===== src/rtl/uart_receiver_if.sv =====
// Byte handshake between uart_receiver (master) and its consumer (slave).
interface uart_receiver_if;
   logic [7:0] data_out;
   logic       data_out_valid;
   logic       data_out_ready;

   modport master (
      output data_out,
      output data_out_valid,
      input  data_out_ready
   );

   modport slave (
      input  data_out,
      input  data_out_valid,
      output data_out_ready
   );
endinterface


===== src/rtl/uart_receiver.sv =====
// 8N1 UART receiver with a single-entry ready/valid output buffer and sticky overrun.
// Optional stop-bit checking is enabled by defining UART_RX_FRAMING_CHECK_EN.
module uart_receiver #(
   parameter int CLOCK_FREQ = 50_000_000,
   parameter int BAUD_RATE  = 115_200
) (
   input  logic            clk,
   input  logic            rst,
   input  logic            serial_in,
   uart_receiver_if.master out_if,
   output logic            overrun,
   output logic            framing_error
);
   localparam int SYMBOL_EDGE_TIME = CLOCK_FREQ / BAUD_RATE;
   localparam int SAMPLE_TIME      = SYMBOL_EDGE_TIME / 2;
   localparam int CW               = (SYMBOL_EDGE_TIME > 1) ? $clog2(SYMBOL_EDGE_TIME) : 1;
   localparam logic [CW-1:0] SAMPLE_LAST = CW'(SAMPLE_TIME - 1);
   localparam logic [CW-1:0] SYMBOL_LAST = CW'(SYMBOL_EDGE_TIME - 1);

   typedef enum logic [1:0] {
      S_IDLE,
      S_START,
      S_DATA,
      S_STOP
   } state_t;

   state_t        state_q;
   logic [1:0]    rx_sync_q;
   logic [CW-1:0] clk_cnt_q;
   logic [2:0]    bit_idx_q;
   logic [7:0]    shift_q;
   logic [7:0]    data_out_q;
   logic          data_out_valid_q;
   logic          overrun_q;
   logic          rx;
   logic          transfer;
   logic          can_load;

   assign rx       = rx_sync_q[1];
   assign transfer = data_out_valid_q && out_if.data_out_ready;
   // A byte may enter the buffer when it is empty or being drained this cycle.
   assign can_load = !data_out_valid_q || transfer;

   assign out_if.data_out       = data_out_q;
   assign out_if.data_out_valid = data_out_valid_q;
   assign overrun               = overrun_q;

   always_ff @(posedge clk) begin
      if (rst) begin
         rx_sync_q <= 2'b11;
      end else begin
         rx_sync_q <= {rx_sync_q[0], serial_in};
      end
   end

`ifdef UART_RX_FRAMING_CHECK_EN
   logic framing_error_q;
   logic wait_high_q;
   assign framing_error = framing_error_q;
`else
   assign framing_error = 1'b0;
`endif

   always_ff @(posedge clk) begin
      if (rst) begin
         state_q          <= S_IDLE;
         clk_cnt_q        <= '0;
         bit_idx_q        <= '0;
         shift_q          <= '0;
         data_out_q       <= '0;
         data_out_valid_q <= 1'b0;
         overrun_q        <= 1'b0;
`ifdef UART_RX_FRAMING_CHECK_EN
         framing_error_q  <= 1'b0;
         wait_high_q      <= 1'b0;
`endif
      end else begin
`ifdef UART_RX_FRAMING_CHECK_EN
         framing_error_q <= 1'b0;
`endif
         if (transfer) begin
            data_out_valid_q <= 1'b0;
            overrun_q        <= 1'b0;
         end

         case (state_q)
            S_IDLE: begin
               clk_cnt_q <= '0;
               bit_idx_q <= '0;
`ifdef UART_RX_FRAMING_CHECK_EN
               // After a bad stop bit the line must return high before re-arming.
               if (rx) begin
                  wait_high_q <= 1'b0;
               end else if (!wait_high_q) begin
                  state_q <= S_START;
               end
`else
               if (!rx) begin
                  state_q <= S_START;
               end
`endif
            end

            S_START: begin
               if (clk_cnt_q == SAMPLE_LAST) begin
                  clk_cnt_q <= '0;
                  bit_idx_q <= '0;
                  state_q   <= rx ? S_IDLE : S_DATA;
               end else begin
                  clk_cnt_q <= clk_cnt_q + CW'(1);
               end
            end

            S_DATA: begin
               if (clk_cnt_q == SYMBOL_LAST) begin
                  clk_cnt_q          <= '0;
                  shift_q[bit_idx_q] <= rx;
                  bit_idx_q          <= bit_idx_q + 3'd1;
                  if (bit_idx_q == 3'd7) begin
                     state_q <= S_STOP;
                  end
               end else begin
                  clk_cnt_q <= clk_cnt_q + CW'(1);
               end
            end

            S_STOP: begin
               if (clk_cnt_q == SYMBOL_LAST) begin
                  clk_cnt_q <= '0;
                  state_q   <= S_IDLE;
`ifdef UART_RX_FRAMING_CHECK_EN
                  if (!rx) begin
                     framing_error_q <= 1'b1;
                     wait_high_q     <= 1'b1;
                  end else if (can_load) begin
                     data_out_q       <= shift_q;
                     data_out_valid_q <= 1'b1;
                  end else begin
                     overrun_q <= 1'b1;
                  end
`else
                  if (can_load) begin
                     data_out_q       <= shift_q;
                     data_out_valid_q <= 1'b1;
                  end else begin
                     overrun_q <= 1'b1;
                  end
`endif
               end else begin
                  clk_cnt_q <= clk_cnt_q + CW'(1);
               end
            end

            default: begin
               state_q   <= S_IDLE;
               clk_cnt_q <= '0;
            end
         endcase
      end
   end
endmodule

===== src/flat_wrapper.sv =====
// flat-port wrapper written by rule: the top's interface ports become plain ports
module uart_receiver_flat 
#(
   parameter int CLOCK_FREQ = 50_000_000,
   parameter int BAUD_RATE  = 115_200
)
  (clk, rst, serial_in, overrun, framing_error, out_if_data_out, out_if_data_out_valid, out_if_data_out_ready);
  uart_receiver_if out_if_i ();
  input  logic clk;
  input  logic rst;
  input  logic serial_in;
  output logic overrun;
  output logic framing_error;
  output wire logic [$bits(out_if_i.data_out)-1:0] out_if_data_out;
  output wire logic [$bits(out_if_i.data_out_valid)-1:0] out_if_data_out_valid;
  input wire logic [$bits(out_if_i.data_out_ready)-1:0] out_if_data_out_ready;
  assign out_if_data_out = out_if_i.data_out;
  assign out_if_data_out_valid = out_if_i.data_out_valid;
  assign out_if_i.data_out_ready = out_if_data_out_ready;
  uart_receiver #(.CLOCK_FREQ(CLOCK_FREQ), .BAUD_RATE(BAUD_RATE)) u_core (.clk(clk), .rst(rst), .serial_in(serial_in), .out_if(out_if_i), .overrun(overrun), .framing_error(framing_error));
endmodule

===== config.mk =====
export PLATFORM = ihp-sg13g2
export DESIGN_NAME = uart_receiver_flat
export DESIGN_NICKNAME = d
export VERILOG_FILES = /design/src/rtl/uart_receiver_if.sv /design/src/rtl/uart_receiver.sv /design/src/flat_wrapper.sv
export SDC_FILE = /design/constraint.sdc
export NUM_CORES = 1
export LEC_CHECK = 0
export ABC_AREA = 0
export BUFFER_PORTS_ARGS = -buffer_cell sg13g2_buf_2
export CAP_MARGIN = 40
export CORE_UTILIZATION = 25
export DETAILED_ROUTE_END_ITERATION = 10
export GPL_ROUTABILITY_DRIVEN = 0
export SYNTH_ARGS = -nofsm -noshare
export SYNTH_HDL_FRONTEND = slang
export SYNTH_SLANG_ARGS = --single-unit

===== constraint.sdc =====
create_clock -name clk -period 1.3 [get_ports clk]
set_clock_uncertainty 0.2 [all_clocks]
set_input_delay 0.26 -clock clk [delete_from_list [all_inputs] [get_ports clk]]
set_output_delay 0.26 -clock clk [all_outputs]
set_load 0.02 [all_outputs]

# Word level (Yosys, flattened, before mapping)
# Cells that the tools add are included.
[classes] addsub=2 mul=0 div_mod_pow=0 order_cmp=2 eq_ne=11 n_shift=0 mux=24 bitwise_logic=0 reduce_logical=11
[ops] cell="$pmux W9 S3" count=1
[ops] cell="$mux W9" count=2
[ops] cell="$mux W2" count=6
[ops] cell="$add A9 B1 Y9 const B" count=1
[ops] cell="$eq A9 B8 Y1 const B" count=1
[ops] cell="$eq A9 B9 Y1 const B" count=1
[ops] cell="$mux W1" count=9
[ops] cell="$pmux W3 S3" count=1
[ops] cell="$bwmux W8" count=1
[ops] cell="$ne A2 B1 Y1 const B" count=4
[ops] cell="$pmux W2 S4" count=1
[ops] cell="$mux W3" count=2
[ops] cell="$reduce_and A3 Y1" count=2
[ops] cell="$reduce_and A5 Y1" count=1
[ops] cell="$eq A2 B2 Y1 const B" count=2
[ops] cell="$lt A3 B4 Y1 const B" count=1
[ops] cell="$add A3 B1 Y3 const B" count=1
[ops] cell="$demux W1 S3" count=1
[ops] cell="$eq A3 B3 Y1 const B" count=1
[ops] cell="$ge A3 B1 Y1 const B" count=1
[ops] cell="$reduce_bool A3 Y1" count=1
[ops] cell="$eq A2 B1 Y1 const B" count=1
[ops] cell="$logic_and A1 B1 Y1" count=2
[ops] cell="$logic_not A2 Y1" count=1
[ops] cell="5 further kinds" count=5
[word_totals] register_bits=34 latchBits=0 ramBits=0 mem_bits_ro=0 out_inout_bits=11 elab_cells=58 memories=0

# Logic depth before layout (Yosys ltp)
# Gate-level depths: netlist of the first run.
[depth] depth_word=5 depth_mapped=7 depth_no_buf=5

# Worst setup path after synthesis of the first run
# No wires, ideal clock.
[synth_path] path_kind="register to register" start="reg u_core.clk_cnt_q[0]" end="reg u_core.shift_q[3]" setup_ps=122 t_arrival_ps=979 slack_ps=-1 path_stages_with_launch=6 synth_period_minus_slack_ps=1301 cell_sequence="dfrbpq_1 > nand2b_1 > nor4_2 > nand2_2 > nor4_1 > mux2_1"
[synth_between] elab_chain_len=2
[synth_rtl] element="start, declared" line="uart_receiver.sv:29" rtl="logic [CW-1:0] clk_cnt_q;"
[synth_rtl] element="start signal, assigned" line="uart_receiver.sv:110" rtl="clk_cnt_q <= clk_cnt_q + CW'(1);"
[synth_rtl] element="start signal, assigned" line="uart_receiver.sv:123" rtl="clk_cnt_q <= clk_cnt_q + CW'(1);"
[synth_rtl] element="start signal, assigned" line="uart_receiver.sv:150" rtl="clk_cnt_q <= clk_cnt_q + CW'(1);"
[synth_rtl] element="$eq A9 B9 Y1" line="uart_receiver.sv:115" rtl="if (clk_cnt_q == SYMBOL_LAST) begin"
[synth_rtl] element="$reduce_and A2 Y1 (no line)"
[synth_rtl] element="end signal, assigned by index" line="uart_receiver.sv:117" rtl="shift_q[bit_idx_q] <= rx;"
[synth_rtl] element="end, declared" line="uart_receiver.sv:31" rtl="logic [7:0] shift_q;"
# No other way between the ends.
# A chain may end at the register's enable or synchronous reset.

# Final worst setup path of the first run
[layout_path] start="reg u_core.clk_cnt_q[4]" end="reg u_core.data_out_q[4], in the netlist u_core.out_if.data_out[4]"
[layout_between] elab_chain_len=2
[layout_rtl] element="$eq A9 B9 Y1" line="uart_receiver.sv:128" rtl="if (clk_cnt_q == SYMBOL_LAST) begin"
[layout_rtl] element="$reduce_and A3 Y1 (no line)"
[layout_rtl] element="end signal, assigned" line="uart_receiver.sv:143" rtl="data_out_q <= shift_q;"
[layout_rtl] element="end, declared" line="uart_receiver.sv:32" rtl="logic [7:0] data_out_q;"
# No other way between the ends.

==> results of run 1 <==
[path summary, 6_finish.rpt]
| kind | start | endpoint | slack, ns | cells past startpoint |
|---|---|---|---|---|
| worst max-delay path | u_core.clk_cnt_q[4] | u_core.out_if.data_out[4] | -0.02 | 6 |
| worst min-delay path | out_if_data_out_ready | u_core.out_if.data_out_valid | 0.07 | 3 |
| worst max register to register | u_core.clk_cnt_q[4] | u_core.out_if.data_out[4] | -0.02 | 6 |
| worst min register to register | u_core.rx_sync_q[0] | u_core.rx_sync_q[1] | 0.09 | 1 |
[through the flow]
step / cell area [um2] / hold slack, ns
floorplan: 3348 / 0.06648
global placement: 3580 / 0.07472
detailed placement: 3580 / 0.07761
CTS: 3937 / 0.05418
global route: 3974 / 0.04682
finish: 3974 / 0.06643
[tightest hold or removal path, stage by stage]
cell	delay (ns)
sg13g2_buf_2	0.05
sg13g2_nand2b_1	0.08
sg13g2_a21oi_1	0.07
[logic make-up (layout without fill, tap and decap cells)]
family | Yosys count | after routing | synth area share, %
AO/OA/AOI/OAI | 16 | 16 | 5.838
XOR/XNOR | 9 | 9 | 4.203
buffers and inverters | 16 | 68 | 4.320
flip-flops | 34 | 34 | 53.59
multiplexers | 16 | 16 | 9.340
other | 2 | 35 | 0.4670
AND/OR/NAND/NOR | 74 | 74 | 22.24
[synth_stat cells, types with 3 or more instances]
cell type	count
sg13g2_a21o_1	7
sg13g2_dfrbpq_1	34
sg13g2_nor2b_1	16
sg13g2_mux2_1	16
sg13g2_nor4_1	8
sg13g2_nand3_1	8
sg13g2_nand4_1	4
sg13g2_inv_1	7
sg13g2_buf_1	5
sg13g2_a21oi_1	5
sg13g2_nand2_1	6
sg13g2_nand2b_1	7
sg13g2_xor2_1	3
sg13g2_xnor2_1	6
sg13g2_nor2_1	14
[what timing repair did]
action	4_1_cts	5_1_grt
hold buffers	2	0
resized for setup	10	10
setup buffers	5	3
pin swaps	4	23
endpoints found under the hold margin	2	0
setup endpoints to repair	18	28
[final cells by class]
type                       count  area share, %
inverter                       8          1.142
tie                           35          6.393
sequential                    34          42.01
timing repair buffer          45          11.28
multi-input combinational    115          35.07
clock inverter                 6         0.8219
clock buffer                   9          3.288
[sequential cells by signal (all words and copies together) (netlist names)]
| signal | count |
|---|---|
| u_core.shift_q | 8 |
| u_core.clk_cnt_q | 9 |
| u_core.out_if.data_out_valid | 1 |
| u_core.out_if.data_out | 8 |
| u_core.bit_idx_q | 3 |
| u_core.state_q | 2 |
| u_core.overrun | 1 |
| u_core.rx_sync_q | 2 |
[layer usage]
layer   up-vias  share of wire [%]
Metal5        -                  0
Metal3       30                 40
Metal4        0                2.5
Metal2      546                 58
Metal1      728                  -
[power by group]
part | internal, mW | total, mW | switching, mW
Combinational | 0.0144 | 0.0451 | 0.0307
Clock | 0.267 | 0.522 | 0.254
Sequential | 1.41 | 1.41 | 0.00197
==> results.txt, run 1 <==
- Wire segments on Metal3 add up to 1.901 mm in the final route.
* Total placed cells including tap cells: 230
* Diode count: 0
- Std-Cell Core Area: 12150 um2
* Total die area: 21460 um2
- The clock net in this run drives a total of 34 sinks.
- For this block, the initial DRC count from the detailed router was 57.
- The number of clock buffers added by TritonCTS is 9.
* Routed Metal4 length: 121 um
- LEAKAGE: 520.9 nW
- Site Rows: 29
- The final reports fail on negative setup slack.
- Die width: 146.5 um
* Yosys top cell area share: 53.59%
- The library cells used most frequently in the layout, excluding fill and tap cells, are sg13g2_tiehi, sg13g2_dfrbpq_1, sg13g2_buf_1.
- Synthesized instance count: 167
* Fmax: 755.0 MHz
* Final number of max-transition violations: 0
- Standard cell with the maximum stage delay on the critical path: sg13g2_nor4_2
- Before antenna repair, the detailed router went through 4 iterations.
- Summing all multi-input logic gate instances after layout gives 1393 um2.
* Metal2 Track Usage GR: 9.038%
* Placed wire-length estimate: 3.465 mm
- Drt via density: 5.175
- Most common cell after layout, fill and taps aside: sg13g2_tiehi
- The worst setup path is launched from a flop.
- The tree is rooted in a sg13g2_buf_4.
- Cells taking the most area after synthesis: sg13g2_dfrbpq_1, sg13g2_mux2_1, sg13g2_nor2b_1
- Period utilization: 101.9%
- Antenna violation net count after detailed routing: 0
- Routed WL per cell: 19.08 um
* Pre-CTS worst setup slack: -0.03190 ns
* Height of the die: 146.5 um
- Final net count: 252
- Global-route usage over all layers: 3.399%
- In the post-route analysis, the smallest setup slack over all paths is -0.02458 ns.
- The number of antenna violations at the first check in global routing came to 0.
- Worst path cell trace: nand2_2, nor4_2, nand4_1, buf_8, mux2_1, nor2b_2
* Register cell area after layout: 1669 um2
* First-pass GRT wire length: 7.869 mm
- Across all layers, the routed design uses 1304 vias.
- sg13g2_dfrbpq_1 takes more of the synthesized area than any other cell.
* Effective utilization at floorplan: 25.57%
- Kind of path behind the tightest hold check: in -> reg
- Setup TNS after final layout: -0.05235 ns
- Slew at the pin closest to its max-slew limit: 0.2890 ns
- Power spread over the standard cell area amounts to 498.7 nW/um2.
- The cell family contributing the most delay on the critical path is simple AND/OR/NAND/NOR gates.
- After synthesis the cells add up to 3108 um2.
- The flow ran to the end, but the final reports show violations.
- Dominant synthesized flop cell: sg13g2_dfrbpq_1
- Residual DRC count: 0
- Sequential share of the synthesized area: 53.59%
- The final hold violation count came to 0.
- The synthesized netlist contains 30 unique library cells.
- Fraction of final layout cells with drive strength greater than 1: 21.03%
* Metal4 Track Usage GR: 0%
* Final global-route overflow total: 0
* Post-route non-filler standard cell count: 252
- Metal2 Wirelength: 2.784 mm
- Critical Path AT: 1.23 ns
- Number of max-fanout violations in the final report: 0
* Synth Register Bits: 34
- Buffering stage count on the worst path with inverters included: 1
- Averaged over all synthesized cells, the footprint is 18.61 um2.
- After layout, the minimum clock period comes to 1.325 ns.
- Setup violations remaining at the end of the flow were counted as 9.
- Count of maximum capacitance violations: 0
- Tap insertion was completed with 0 tapcells.
- Entering global routing, the biggest net connects 9 pins.
* Metal3 GRT Util: 5.047%
* Largest stage delay on the critical path: 0.21 ns
- Most Crowded Layer GR: Metal2
* TritonCTS clock tree: done
- H-tree levels: 3
* Largest buffer count on any clock path: 2
- Port Buffer Count: 13
* Total wirelength of the detailed-routed design: 4.807 mm
- Number of primary I/O pins: 15
- Fill cells in the final layout number 816.
- Setup repair after global routing missed its margin: yes
- The number of global-route vias before repair is 1331.
- Syn. warnings: 1
- Of all nets on the critical path, the largest fanout is 4.
- Later-pin clock latency in the skew report: 0.23 ns
- Measured on the finished design, the core utilization comes to 32.69%.
* Register clock-pin slew on the reported worst setup and hold paths: 0.04 ns
* Worst ir drop on vdd: 6.425 mV
- The setup path with the least slack is of type reg -> reg.
- For the worst setup path, the data required time is 1.20 ns.
- The design draws 1.982 mW.
* Area growth, synth to finish: 27.85%
- The worst setup path is captured at a flop.
* Normalized max-slew margin: 88.48%
No activity file was read; power rests on OpenSTA's default activity.
==> run 2, diff against run 1 <==
--- a/config.mk
+++ b/config.mk
@@ -8,9 +8,11 @@
 export ABC_AREA = 0
 export BUFFER_PORTS_ARGS = -buffer_cell sg13g2_buf_2
 export CAP_MARGIN = 40
+export CORE_MARGIN = 25
 export CORE_UTILIZATION = 25
 export DETAILED_ROUTE_END_ITERATION = 10
 export GPL_ROUTABILITY_DRIVEN = 0
+export REMOVE_ABC_BUFFERS = 1
 export SYNTH_ARGS = -nofsm -noshare
 export SYNTH_HDL_FRONTEND = slang
 export SYNTH_SLANG_ARGS = --single-unit
==> results.txt, run 2 (synthesis results as in run 1) <==
- Kind of path behind the tightest hold check: reg -> reg (was in -> reg)
* Metal3 GRT Util: 4.454% (was 5.047%)
* Period utilization: 103.6% (was 101.9%)
* H-tree levels: 3 (unchanged)
- Number of violations reported at the end of detailed-routing iteration 0: 70 (was 57)
- The overall power of the completed layout was 1.998 mW (was 1.982 mW).
- The number of I/O pins is 15 (unchanged).
* Area growth, synth to finish: 30.65% (was 27.85%)
- The worst-case hold slack was 0.08443 ns (was 0.06643 ns).
* Required time of the worst setup path: 1.21 ns (was 1.20 ns)
- Normalized max-slew margin: 91.84% (was 88.48%)
- The flip-flop count of the largest register after layout came to 9 (unchanged).
- The worst-case clock buffer depth came to 2 (unchanged).
- Residual DRC count: 0 (unchanged)
- Most frequent cells in the layout: sg13g2_buf_1, sg13g2_tiehi, sg13g2_dfrbpq_1 (was sg13g2_tiehi, sg13g2_dfrbpq_1, sg13g2_buf_1).
- Metal4 Track Usage GR: 0% (unchanged)
- The measured slew at the worst slew-check pin was 0.2045 ns (was 0.2890 ns).
* Height of the die: 161.5 um (was 146.5 um)
* Count of maximum capacitance violations: 0 (unchanged)
- The critical path launch point is u_core.clk_cnt_q[5] (was u_core.clk_cnt_q[4]).
- # fillers: 800 (was 816)
- Violations in the final reports: negative setup slack (unchanged)
- First-pass GRT wire length: 8.071 mm (was 7.869 mm)
- Setup repair after global routing missed its margin: yes (unchanged).
* Worst ir drop on vdd: 5.795 mV (was 6.425 mV)
* Endpoints failing setup: 12 (was 9)
- Combinational cell fraction of total power: 2.4% (was 2.3%)
- Antenna violations before repair: 0 (unchanged)
- The remaining number of nets flagged by the antenna check after routing came to 0 (unchanged).
- The destination of the critical timing path was u_core.shift_q[6] (was u_core.out_if.data_out[4]).
* Most Crowded Layer GR: Metal2 (unchanged)
- Fmax: 742.4 MHz (was 755.0 MHz)
* Effective utilization at floorplan: 25.57% (unchanged)
- The die width was 161.5 um (was 146.5 um).
* Via count of the routed design: 1330 (was 1304)
- LEAKAGE: 520.1 nW (was 520.9 nW)
- The count of pins over their slew limit came to 0 (unchanged).
- The max-fanout violation count is 0 (unchanged).
* Later-pin clock latency in the skew report: 0.22 ns (was 0.23 ns)
- Sort of element at the end of the critical path: flop (unchanged)
- Register clock-pin slew on the reported worst setup and hold paths: 0.04 ns (about the same)
- Final design area excluding fillers: 4061 um2 (was 3974 um2)
* TritonCTS clock tree: done (unchanged)
- The share of the core filled with cells in the final layout came to 33.41% (was 32.69%).
- CTS sink count: 34 (unchanged)
* Routed WL per cell: 19.14 um (was 19.08 um)
- The post-detailed-routing wire length was 5.092 mm (was 4.807 mm).
* R2R Path End: u_core.shift_q[6] (was u_core.out_if.data_out[4])
- Switching part of the total: 15.12% (was 14.48%)
- DR pass1 iterations: 4 (unchanged)
- Fraction of final layout cells with drive strength greater than 1: 19.92% (was 21.03%)
* Total clock buffers created by CTS: 9 (unchanged)
- The internal cell power is 1.695 mW (was 1.694 mW).
* Metal2 Track Usage GR: 7.114% (was 9.038%)
- Total die area: 26080 um2 (was 21460 um2)
* Areal power density over the cells: 492.0 nW/um2 (was 498.7 nW/um2)
- The launching point of the worst reg2reg path is u_core.clk_cnt_q[5] (was u_core.clk_cnt_q[4]).
- FF-to-FF path depth: 6 (unchanged)
* Sw Pwr: 302.1 uW (was 287.0 uW)
- Maximum net fanout on the critical path: 7 (was 4)
- The antenna diode count is 0 (unchanged).
- The proportion of power drawn by flip-flops and latches was 70.8% (was 71.4%).
- Placed wire-length estimate: 3.541 mm (was 3.465 mm)
* Outcome: finished with violations (unchanged)
- Post-DP Area: 3600 um2 (was 3580 um2)
* Most common cell after layout, fill and taps aside: sg13g2_buf_1 (was sg13g2_tiehi)
- The total core area came to 12150 um2 (unchanged).
- Root buffer selected by CTS: sg13g2_buf_4 (unchanged)
- The aggregate global routing overflow is 0 (unchanged).
* Site Rows: 29 (unchanged)
- The final period demand of the worst path is 1.347 ns (was 1.325 ns).
- The via density per instance came to 5.000 (was 5.175).
* Startpoint class of the critical path: flop (unchanged)
- Clock power share: 26.8% (was 26.3%)
- Port Buffer Count: 13 (unchanged)
- Final net count: 266 (was 252)
- The final hold violation count came to 0 (unchanged).
- Number of global-route vias before repair: 1366 (was 1331)
- The number of well-tap cells placed was 0 (unchanged).
* Critical Path AT: 1.26 ns (was 1.23 ns)
* Kind of critical path: reg -> reg (unchanged)
- The pin count of the biggest net entering global routing is 9 (unchanged).
* Biggest register: u_core.clk_cnt_q (unchanged)
* Setup slack on the worst flop-to-flop path: -0.05 ns (was -0.02 ns)
* Global-route usage over all layers: 2.818% (was 3.399%)
- Smallest setup slack after layout: -0.04693 ns (was -0.02458 ns)
## run 2: worst min-delay path by stage
| stage | from | to | slack, ns | cells after the start |
|---|---|---|---|---|
| 6_report | u_core.rx_sync_q[0] | u_core.rx_sync_q[1] | 0.08 | 1 |
| 2_1_floorplan | u_core.rx_sync_q[0] | u_core.rx_sync_q[1] | 0.07 | 1 |
| 3_5_place_dp | u_core.rx_sync_q[0] | u_core.rx_sync_q[1] | 0.07 | 1 |
| 3_3_place_gp | u_core.rx_sync_q[0] | u_core.rx_sync_q[1] | 0.07 | 1 |
| 5_1_grt | out_if_data_out_ready | u_core.out_if.data_out_valid | 0.09 | 3 |
| 4_1_cts | out_if_data_out_ready | u_core.out_if.data_out_valid | 0.06 | 3 |
## run 2: critical path, stage by stage (launching register included)
cell             delay [ns]
sg13g2_dfrbpq_2        0.19
sg13g2_nand2_2         0.05
sg13g2_nor4_2          0.20
sg13g2_nand2_2         0.14
sg13g2_buf_1           0.10
sg13g2_nor4_2          0.16
sg13g2_mux2_1          0.19
## run 2: power by group through the flow
| stage | registers [mW] | logic (mW) | clock network, mW |
|---|---|---|---|
| 6_report | 1.41 | 0.0472 | 0.536 |
| 3_3_place_gp | 1.43 | 0.0402 | 0 |
| 4_1_cts | 1.41 | 0.0441 | 0.557 |
| 5_1_grt | 1.41 | 0.0540 | 0.606 |
| 3_5_place_dp | 1.43 | 0.0402 | 0 |
| 2_1_floorplan | 1.43 | 0.0222 | 0 |
## run 2: routing by layer
metal | routed length [um] | up-vias
Metal5 | 0 | -
Metal4 | 10 | 0
Metal3 | 2136 | 6
Metal2 | 2946 | 566
Metal1 | - | 758
## run 2: timing repair
| item | in CTS | in global routing |
|---|---|---|
| resized for setup | 5 | 21 |
| hold buffers | 2 | 0 |
| endpoints found under the setup margin | 17 | 31 |
| hold endpoints to repair | 2 | 0 |
| pin swaps | 6 | 21 |
| setup buffers | 8 | 11 |
## run 2: per-stage QoR
stage	setup TNS [ns]	worst slack, ns	instances
floorplan	-1.435	-0.2507	192
global placement	-0.01335	-0.01335	233
detailed placement	-0.2884	-0.05452	233
CTS	-0.1755	-0.04852	258
global route	-2.259	-0.1321	266
finish	-0.1901	-0.04693	266
## run 2: layout make-up
| cell class | instances | area (um2) | area share, % |
|---|---|---|---|
| Sequential cell | 34 | 1671 | 41.15 |
| Multi-Input combinational cell | 115 | 1388 | 34.18 |
| Timing Repair Buffer | 59 | 538.9 | 13.27 |
| Tie cell | 35 | 254.0 | 6.256 |
| Clock buffer | 9 | 130.6 | 3.217 |
| Inverter | 8 | 45.36 | 1.117 |
| Clock inverter | 6 | 32.66 | 0.8043 |
